==> src/rtl/mem_access_unit_if.sv <==
// Bundle between the M-stage pipeline, the memory access unit and external memory.
// The slave modport is the unit's view; master is the surrounding environment.
interface mem_access_unit_if #(
  parameter int DATA_WIDTH = 32
);
  logic [DATA_WIDTH-1:0] ALUResultM;
  logic [DATA_WIDTH-1:0] WriteDataM;
  logic                  MemWriteM;
  logic [1:0]            ResultSrcM;
  logic [2:0]            MemCtrlM;
  logic                  MemReq;
  logic                  MemWe;
  logic [DATA_WIDTH-1:0] MemAddr;
  logic [DATA_WIDTH-1:0] MemWData;
  logic [3:0]            MemBe;
  logic                  MemAck;
  logic [DATA_WIDTH-1:0] MemRData;
  logic [DATA_WIDTH-1:0] ReadDataM;
  logic                  StallM;
  logic                  MisalignM;

  modport slave (
    input  ALUResultM, WriteDataM, MemWriteM, ResultSrcM, MemCtrlM, MemAck, MemRData,
    output MemReq, MemWe, MemAddr, MemWData, MemBe, ReadDataM, StallM, MisalignM
  );

  modport master (
    output ALUResultM, WriteDataM, MemWriteM, ResultSrcM, MemCtrlM, MemAck, MemRData,
    input  MemReq, MemWe, MemAddr, MemWData, MemBe, ReadDataM, StallM, MisalignM
  );
endinterface

==> src/rtl/mem_access_unit.sv <==
// M-stage load/store unit: aligns byte/half/word accesses onto a word-wide memory
// with a req/ack handshake, stalling the pipeline until the access completes.
module mem_access_unit #(
  parameter int DATA_WIDTH = 32
) (
  input  logic               clk,
  input  logic               rst,
  mem_access_unit_if.slave   bus
);

  typedef enum logic [1:0] {IDLE, BUSY, DONE} state_t;

  state_t                r_state;
  logic                  r_req;
  logic                  r_we;
  logic [DATA_WIDTH-1:0] r_addr;
  logic [DATA_WIDTH-1:0] r_wdata;
  logic [3:0]            r_be;
  logic [2:0]            r_ctrl;
  logic [1:0]            r_off;
  logic [DATA_WIDTH-1:0] r_rdata;
  logic                  r_misalign;

  logic                  w_valid;
  logic                  w_mis;
  logic                  w_start;
  logic [1:0]            w_off;

  // Size code low bits: 00 byte, 01 half, anything else behaves as a word.
  function automatic logic f_misaligned(input logic [2:0] ctrl, input logic [1:0] off);
    case (ctrl[1:0])
      2'b00:   f_misaligned = 1'b0;
      2'b01:   f_misaligned = off[0];
      default: f_misaligned = (off != 2'b00);
    endcase
  endfunction

  function automatic logic [3:0] f_be(input logic [2:0] ctrl, input logic [1:0] off);
    case (ctrl[1:0])
      2'b00:   f_be = 4'b0001 << off;
      2'b01:   f_be = 4'b0011 << off;
      default: f_be = 4'b1111;
    endcase
  endfunction

  function automatic logic [DATA_WIDTH-1:0] f_wdata(input logic [2:0] ctrl,
                                                    input logic [DATA_WIDTH-1:0] d);
    case (ctrl[1:0])
      2'b00:   f_wdata = {4{d[7:0]}};
      2'b01:   f_wdata = {2{d[15:0]}};
      default: f_wdata = d;
    endcase
  endfunction

  function automatic logic [DATA_WIDTH-1:0] f_load(input logic [2:0] ctrl, input logic [1:0] off,
                                                   input logic [DATA_WIDTH-1:0] rd);
    logic signed [7:0]  b;
    logic signed [15:0] h;
    b = rd[{off, 3'b000} +: 8];
    h = rd[{off[1], 4'b0000} +: 16];
    case (ctrl)
      3'b000:  f_load = {{(DATA_WIDTH-8){b[7]}}, b};
      3'b100:  f_load = {{(DATA_WIDTH-8){1'b0}}, b};
      3'b001:  f_load = {{(DATA_WIDTH-16){h[15]}}, h};
      3'b101:  f_load = {{(DATA_WIDTH-16){1'b0}}, h};
      default: f_load = rd;
    endcase
  endfunction

  assign w_off   = bus.ALUResultM[1:0];
  assign w_valid = bus.MemWriteM | (bus.ResultSrcM == 2'b01);
  assign w_mis   = f_misaligned(bus.MemCtrlM, w_off);
  assign w_start = (r_state == IDLE) & w_valid & ~w_mis;

  always_ff @(posedge clk or posedge rst) begin
    if (rst) begin
      r_state    <= IDLE;
      r_req      <= 1'b0;
      r_we       <= 1'b0;
      r_addr     <= '0;
      r_wdata    <= '0;
      r_be       <= 4'b0000;
      r_ctrl     <= 3'b000;
      r_off      <= 2'b00;
      r_rdata    <= '0;
      r_misalign <= 1'b0;
    end else begin
      r_misalign <= 1'b0;
      case (r_state)
        IDLE: begin
          if (w_valid && w_mis) begin
            r_misalign <= 1'b1;
          end else if (w_valid) begin
            r_req   <= 1'b1;
            r_we    <= bus.MemWriteM;
            r_addr  <= {bus.ALUResultM[DATA_WIDTH-1:2], 2'b00};
            r_wdata <= f_wdata(bus.MemCtrlM, bus.WriteDataM);
            r_be    <= f_be(bus.MemCtrlM, w_off);
            r_ctrl  <= bus.MemCtrlM;
            r_off   <= w_off;
            r_state <= BUSY;
          end
        end
        BUSY: begin
          if (bus.MemAck) begin
            r_req   <= 1'b0;
            if (!r_we) r_rdata <= f_load(r_ctrl, r_off, bus.MemRData);
            r_state <= DONE;
          end
        end
        // One free cycle lets the frozen E/M register advance before the next accept.
        DONE:    r_state <= IDLE;
        default: r_state <= IDLE;
      endcase
    end
  end

  assign bus.MemReq    = r_req;
  assign bus.MemWe     = r_we;
  assign bus.MemAddr   = r_addr;
  assign bus.MemWData  = r_wdata;
  assign bus.MemBe     = r_be;
  assign bus.ReadDataM = r_rdata;
  assign bus.MisalignM = r_misalign;
  assign bus.StallM    = ~rst & ((r_state == BUSY) | w_start);

endmodule

==> src/flat_wrapper.sv <==
// flat-port wrapper written by rule: the top's interface ports become plain ports
module mem_access_unit_flat 
#(
  parameter int DATA_WIDTH = 32
)
  (clk, rst, bus_ALUResultM, bus_WriteDataM, bus_MemWriteM, bus_ResultSrcM, bus_MemCtrlM, bus_MemAck, bus_MemRData, bus_MemReq, bus_MemWe, bus_MemAddr, bus_MemWData, bus_MemBe, bus_ReadDataM, bus_StallM, bus_MisalignM);
  mem_access_unit_if #(.DATA_WIDTH(DATA_WIDTH)) bus_i ();
  input  logic clk;
  input  logic rst;
  input wire logic [$bits(bus_i.ALUResultM)-1:0] bus_ALUResultM;
  input wire logic [$bits(bus_i.WriteDataM)-1:0] bus_WriteDataM;
  input wire logic [$bits(bus_i.MemWriteM)-1:0] bus_MemWriteM;
  input wire logic [$bits(bus_i.ResultSrcM)-1:0] bus_ResultSrcM;
  input wire logic [$bits(bus_i.MemCtrlM)-1:0] bus_MemCtrlM;
  input wire logic [$bits(bus_i.MemAck)-1:0] bus_MemAck;
  input wire logic [$bits(bus_i.MemRData)-1:0] bus_MemRData;
  output wire logic [$bits(bus_i.MemReq)-1:0] bus_MemReq;
  output wire logic [$bits(bus_i.MemWe)-1:0] bus_MemWe;
  output wire logic [$bits(bus_i.MemAddr)-1:0] bus_MemAddr;
  output wire logic [$bits(bus_i.MemWData)-1:0] bus_MemWData;
  output wire logic [$bits(bus_i.MemBe)-1:0] bus_MemBe;
  output wire logic [$bits(bus_i.ReadDataM)-1:0] bus_ReadDataM;
  output wire logic [$bits(bus_i.StallM)-1:0] bus_StallM;
  output wire logic [$bits(bus_i.MisalignM)-1:0] bus_MisalignM;
  assign bus_i.ALUResultM = bus_ALUResultM;
  assign bus_i.WriteDataM = bus_WriteDataM;
  assign bus_i.MemWriteM = bus_MemWriteM;
  assign bus_i.ResultSrcM = bus_ResultSrcM;
  assign bus_i.MemCtrlM = bus_MemCtrlM;
  assign bus_i.MemAck = bus_MemAck;
  assign bus_i.MemRData = bus_MemRData;
  assign bus_MemReq = bus_i.MemReq;
  assign bus_MemWe = bus_i.MemWe;
  assign bus_MemAddr = bus_i.MemAddr;
  assign bus_MemWData = bus_i.MemWData;
  assign bus_MemBe = bus_i.MemBe;
  assign bus_ReadDataM = bus_i.ReadDataM;
  assign bus_StallM = bus_i.StallM;
  assign bus_MisalignM = bus_i.MisalignM;
  mem_access_unit #(.DATA_WIDTH(DATA_WIDTH)) u_core (.clk(clk), .rst(rst), .bus(bus_i));
endmodule
==> config.mk <==
export PLATFORM = asap7
export DESIGN_NAME = mem_access_unit_flat
export DESIGN_NICKNAME = d
export VERILOG_FILES = /design/src/rtl/mem_access_unit_if.sv /design/src/rtl/mem_access_unit.sv /design/src/flat_wrapper.sv
export SDC_FILE = /design/constraint.sdc
export NUM_CORES = 1
export LEC_CHECK = 0
export ABC_AREA = 1
export BUFFER_PORTS_ARGS = -buffer_cell BUFx2_ASAP7_75t_R
export CAP_MARGIN = 10
export CORE_MARGIN = 1
export CORE_UTILIZATION = 55
export CORNER = TC
export CTS_BUF_LIST = BUFx4_ASAP7_75t_R
export CTS_CLUSTER_DIAMETER = 10
export DETAILED_ROUTE_END_ITERATION = 8
export PLACE_DENSITY = 0.8
export SLEW_MARGIN = 20
export SYNTH_ARGS = -nofsm -noshare
export SYNTH_HDL_FRONTEND = slang
export SYNTH_SLANG_ARGS = --single-unit
==> constraint.sdc <==
# times in ps, capacitances in fF
create_clock -name clk -period 690 [get_ports clk]
set_input_delay 103.5 -clock clk [delete_from_list [all_inputs] [get_ports clk]]
set_output_delay 103.5 -clock clk [all_outputs]
set_load 3 [all_outputs]
==> results of run 1 <==
-- final timing paths --
| path | to | depth (start not counted) | from | slack (ps) |
|---|---|---|---|---|
| min | u_core.bus.ReadDataM[21]$_DFFE_PP0P_ | 2 | rst | 41 |
| min reg2reg | u_core.bus.MemAddr[15]$_DFFE_PP0P_ | 1 | u_core.bus.MemAddr[15]$_DFFE_PP0P_ | 55 |
| max | bus_StallM | 7 | bus_MemCtrlM[1] | 266 |
| min in group clk | u_core.r_state[1]$_DFFE_PP0P_ | 2 | bus_MemAck | 50 |
| max in group asynchronous | u_core.bus.MemAddr[8]$_DFFE_PP0P_ | 3 | rst | 528 |
| max reg2reg | u_core.bus.MemBe[3]$_DFFE_PP0P_ | 8 | u_core.r_state[1]$_DFFE_PP0P_ | 324 |
-- logic make-up after synthesis --
kind of cell,synth area share
and+or+nand+nor,0.214
AOI/OAI and AO/OA,0.225
DFF,0.451
buffers and inverters,0.110
other,0.000963
-- metrics by stage --
step | instance area, um2 | hold WS (ps)
6_report | 113 | 41.0
3_5_place_dp | 111 | 56.4
5_1_grt | 113 | 38.1
4_1_cts | 112 | 41.9
2_1_floorplan | 95.6 | 54.2
3_3_place_gp | 111 | 56.1
-- per-layer routing --
layer | up-vias | global-route usage | part of all wire
M4 | 110 | 0.0435 | 0.13
M5 | 0 | 0.0459 | 0.054
M7 | - | 0 | 0
M1 | 2606 | - | -
M3 | 480 | 0.193 | 0.45
M2 | 3596 | 0.248 | 0.36
M6 | 0 | 0 | 0
-- critical path, cell delays in order --
cell     delay [ps]
BUFx2            73
AOI21x1          29
INVx2            18
AND2x4           28
NOR2x2           13
OA21x2           28
BUFx2            24
-- power by group --
| part | internal [mW] | switching, mW | leakage [nW] |
|---|---|---|---|
| Clock | 0.0302 | 0.0620 | 1.73 |
| Combinational | 0.173 | 0.273 | 52.7 |
| Sequential | 0.290 | 0.0454 | 19.2 |
-- cell usage after synthesis, types with 7 or more instances --
library cell    n
INVx1         145
DFFASRHQNx1   108
NAND2x1       107
AOI21x1        57
NOR2x1         55
OAI21x1        54
OA21x2         53
BUFx2          27
OR3x1          19
AND3x1         17
BUFx3          13
AND2x2         12
AO21x1          8
AOI22x1         7
-- cell type report --
cell class              instances  area share
clock inverters                 6     0.00426
inverters                     149      0.0586
multi-input cells             398       0.353
well taps                      94      0.0243
flip-flops and latches        108       0.363
tie cells                     110      0.0426
clock buffers                  10     0.00904
repair buffers                213       0.146
-- registers in the layout, indices dropped and copies added, names as in the netlist --
name and cells:
u_core.bus.MemAddr 30, u_core.r_ctrl 3, u_core.bus.MisalignM 1, u_core.r_off 2, u_core.bus.MemWData 32, u_core.bus.MemReq 1, u_core.bus.MemBe 4, u_core.bus.MemWe 1
u_core.bus.ReadDataM 32, u_core.r_state 2
==> impl_metrics.csv, run 1 <==
group,metric,value,unit
run_status,status,"complete, no violations",
yosys,synth-warning-count,1,
drt,wl_m2,692,um
final_layout,final_layout_size_suffix_gt1_frac,0.305,
drt,drc_errors,0,
drt,wirelength,1930,um
timing,relSlewSlack,0.397,
timing,slew_violations,0,
yosys,ys_seq_area_frac,0.451,
floorplanning,start_util,0.559,
final_layout,syn_to_final_growth,24.3,%
yosys,ys_ff_latch,108,
worst_setup_path,cp.required,587,ps
global_routing,grt-ovfl-total,0,
floorplanning,pin_count,209,
timing,hold_viol_final,0,
clocking,clkSinkCount,108,
placed_design,gp_congestion,0.596,
final_layout,final_cell_mix,"BUFx2, INVx1, DFFASRHQNx1, TIEHIx1, NAND2x1",
yosys,ys_top_cells_by_area,"DFFASRHQNx1, NAND2x1, AOI21x1",
timing,fmaxAchievable,2.36,GHz
timing,period_needed,424,ps
global_routing,grt_pass1_wl,3080,um
yosys,yosysTopAreaCellShare,0.451,
clocking,cts_setup_buffers,0,
final_layout,finalNetCount,1094,
clocking,cts-root-buf,"BUFx4",
yosys,ys.flop_type,"DFFASRHQNx1",
clocking,cts_tree,"done",
drt,wl_per_cell,1.77,um
drt,drt_iter0_drc,245,
final_layout,antenna_cells,0,
clocking,cts_made_buffers,9,
yosys,syn-cell-area,90.8,um2
timing,setup_ws,266,ps
drt,ant_nets,0,
placed_design,dpl_worst_slack,220,ps
placed_design,place_inst,1070,
global_routing,grt_max_degree,134,
drt,firstDrtPassIters,4,
yosys,synth.distinct_cells,25,
power,leakagePower,73.7,nW
drt,vias_per_cell,6.24,
final_layout,seqCellArea,40.9,um2
floorplanning,die-area,221,um2
yosys,syn_inst,699,
final_layout,multi_input_area,39.8,um2
floorplanning,rows,47,
clocking,cts_hold_buf,0,
final_layout,final_common_cell,"BUFx2",
timing,timing.final.crit_share,0.615,
power,finalPower,874,uW
timing,setup_viol,0,
final_layout,final_core_util,0.695,
floorplanning,fp.dieH,14.9,um
power,peakVddDrop,1.96,mV
drt,dr_wl_m4,256,um
power,powerDensity,7740,nW/um2
clocking,clkLatencyLatePin,68,ps
yosys,syn_avg_cell_area,0.130,um2
final_layout,fillers,948,
clocking,htree_levels,3,
drt,route.vias.total,6792,
timing,max_slew.worst_pin.slew,193,ps
global_routing,grt_pass1_vias,6226,
worst_setup_path,cp-start-kind,"primary input",
timing,rsz0062_at_grt,"no",
placed_design,dpl.hpwl,1480,um
clocking,cts-resized-gates,0,
worst_hold_path,hold_path.class,"in -> async",
timing,fin_worst_skew,5.20,ps
final_layout,instances_no_fill,1088,
floorplanning,core-area,162,um2
clocking,clk_path_buf_depth,2,
floorplanning,die_w,14.9,um
worst_setup_path,worstPathMaxFanout,36,
timing,tns,0,ps
placed_design,io_buffers,206,
yosys,synth_top_area_cell,"DFFASRHQNx1",
global_routing,grt_usage,0.107,
clocking,path_clk_slew,31,ps
worst_setup_path,critPathCaptureType,"output pin",
drt,wl_m3,875,um
worst_setup_path,arrival,321,ps
yosys,synth-async-reset-ratio,1.00,
worst_setup_path,crit_type,"in -> out",
job,maxCapViolations,0,
Power figures use the tool's default switching activity.
==> inputs of run 2 (changes only) <==
==> constraint.sdc (replaced) <==
# times in ps, capacitances in fF
create_clock -name clk -period 440 [get_ports clk]
set_input_delay 66 -clock clk [delete_from_list [all_inputs] [get_ports clk]]
set_output_delay 66 -clock clk [all_outputs]
set_load 3 [all_outputs]
==> run 2 against run 1 <==
Non-clock buffer count rose by 1; clock skew fell by 0.39 ps; core utilization fell by 0.14 points; power rose by 57%; highest routed layer is now M7.
==> impl_metrics.csv, run 2 (synthesis results as in run 1) <==
group,metric,value,unit
drt,drc_errors,0,
final_layout,finalNetCount,1095,
final_layout,final_common_cell,"BUFx2",
clocking,clk_path_buf_depth,2,
clocking,cts-resized-gates,0,
clocking,cts_hold_buf,0,
drt,dr.max_layer_used,"M7",
power,switchingPower,599,uW
drt,wl_per_cell,1.77,um
floorplanning,start_util,0.559,
worst_setup_path,r2r_cells,6,
timing,setup_viol,0,
placed_design,io_buffers,206,
timing,rsz0062_at_grt,"no",
clocking,cts_setup_buffers,0,
power,leakagePower,73.1,nW
power,switching_share,0.437,
worst_hold_path,hold_path.class,"in -> async",
global_routing,grt_pass1_vias,6250,
final_layout,final_layout_size_suffix_gt1_frac,0.306,
run_status,status,"complete, no violations",
drt,ant_nets,0,
power,seqPwrFrac,0.379,
timing,max_slew.worst_pin.slew,173,ps
timing,tns,0,ps
worst_setup_path,critPathLaunch,"u_core.r_state[0]$_DFFE_PP0P_",
worst_setup_path,path_cells,"AND2x2 -> NAND2x1 -> NOR2x2 -> OA21x2 -> BUFx2",
clocking,clkSinkCount,108,
clocking,cts_tree,"done",
drt,firstDrtPassIters,4,
clocking,htree_levels,3,
drt,vias_per_cell,6.20,
drt,wl_m3,864,um
worst_setup_path,cp-start-kind,"flip-flop",
worst_setup_path,worstPathMaxFanout,12,
global_routing,grt_max_degree,104,
worst_setup_path,critPathCaptureType,"output pin",
worst_setup_path,r2r_start,"u_core.r_state[0]$_DFFE_PP0P_",
power,comb_power_share,0.512,
power,peakVddDrop,3.24,mV
placed_design,dpl.hpwl,1470,um
power,powerDensity,12200,nW/um2
placed_design,gp_congestion,0.589,
drt,wl_m2,687,um
power,power.internal,772,uW
job,maxCapViolations,0,
floorplanning,core-area,162,um2
clocking,cts_made_buffers,9,
drt,dr_wl_m4,264,um
global_routing,grt_pass1_wl,3080,um
floorplanning,rows,47,
worst_setup_path,arrival,307,ps
floorplanning,fp.dieH,14.9,um
clocking,path_clk_slew,32,ps
worst_setup_path,crit_type,"reg -> out",
global_routing,grt_usage,0.107,
drt,route.vias.total,6747,
final_layout,antenna_cells,0,
worst_setup_path,cp.required,374,ps
global_routing,grt-ovfl-total,0,
floorplanning,die-area,221,um2
placed_design,place_inst,1073,
drt,drt_iter0_drc,179,
final_layout,instances_no_fill,1089,
power,finalPower,1.37,mW
timing,relSlewSlack,0.458,
worst_setup_path,critPathMaxStageDelay,71,ps
clocking,clkLatencyLatePin,68,ps
power,clock_power_share,0.108,
timing,slew_violations,0,
final_layout,final_core_util,0.694,
drt,wirelength,1930,um
worst_setup_path,cpMaxStageDelayCell,"DFFASRHQNx1",
floorplanning,die_w,14.9,um
timing,fin_hold_ws,5.16,ps
timing,period_needed,373,ps
timing,fmaxAchievable,2.68,GHz
clocking,cts-root-buf,"BUFx4",
final_layout,syn_to_final_growth,24.0,%
timing,timing.final.crit_share,0.848,
final_layout,final_cell_mix,"BUFx2, INVx1, DFFASRHQNx1, TIEHIx1, NAND2x1",
timing,hold_viol_final,0,
timing,fin_worst_skew,4.81,ps
floorplanning,pin_count,209,
run 2: changes by cell type in the layout (fill, tap and decap cells not counted):
cell,before,now
INVx4,2,0
INVx6,0,1
INVx2,4,5
BUFx24,2,1
INVx3,4,3
INVx5,1,2
BUFx3,3,5
run 2: area by class of cell:
cell class / count / area (um2)
multi-input combinational: 398 / 39.8
tap: 94 / 2.74
tie: 110 / 4.81
timing repair buffer: 214 / 16.2
fill: 899 / 49.7
inverter: 149 / 6.62
sequential: 108 / 40.9
clock inverter: 6 / 0.510
clock buffer: 10 / 1.02
run 2: worst max-delay path: cells and delay by family, from the launching register on:
kind	cells	cell delay, ps
flip-flops	1	71
buffers and inverters	1	24
AND/OR/NAND/NOR	3	114
AO/OA/AOI/OAI	1	30
run 2: path summary, 6_finish.rpt:
kind | to | slack (ps)
setup reg to reg | u_core.bus.MemWData[10]$_DFFE_PP0P_ | 86
setup / recovery | bus_StallM | 67
max in group asynchronous | u_core.bus.ReadDataM[20]$_DFFE_PP0P_ | 314
hold reg to reg | u_core.bus.MemBe[0]$_DFFE_PP0P_ | 54
hold / removal | u_core.bus.ReadDataM[25]$_DFFE_PP0P_ | 5
min in group clk | u_core.bus.MemAddr[21]$_DFFE_PP0P_ | 12
run 2: per-stage QoR:
stage | setup slack (ps) | area [um2]
after floorplan | 84.6 | 95.6
after global routing | 51.6 | 113
after detailed placement | 88.8 | 111
after CTS | 64.8 | 113
after global placement | 93.1 | 111
final | 67.0 | 113
run 2: power by group through the flow:
| stage | Sequential [mW] | Combinational [mW] | Clock (mW) |
|---|---|---|---|
| 5_1_grt | 0.528 | 0.737 | 0.159 |
| 2_1_floorplan | 0.517 | 0.530 | 0 |
| 4_1_cts | 0.521 | 0.707 | 0.150 |
| 6_report | 0.520 | 0.702 | 0.149 |
| 3_5_place_dp | 0.530 | 0.705 | 0 |
| 3_3_place_gp | 0.529 | 0.702 | 0 |
run 2: routing by layer:
layer,track usage,vias up
M1,-,2608
M2,0.247,3550
M3,0.193,470
M4,0.0467,115
M5,0.0451,2
M6,0,2
M7,0,-
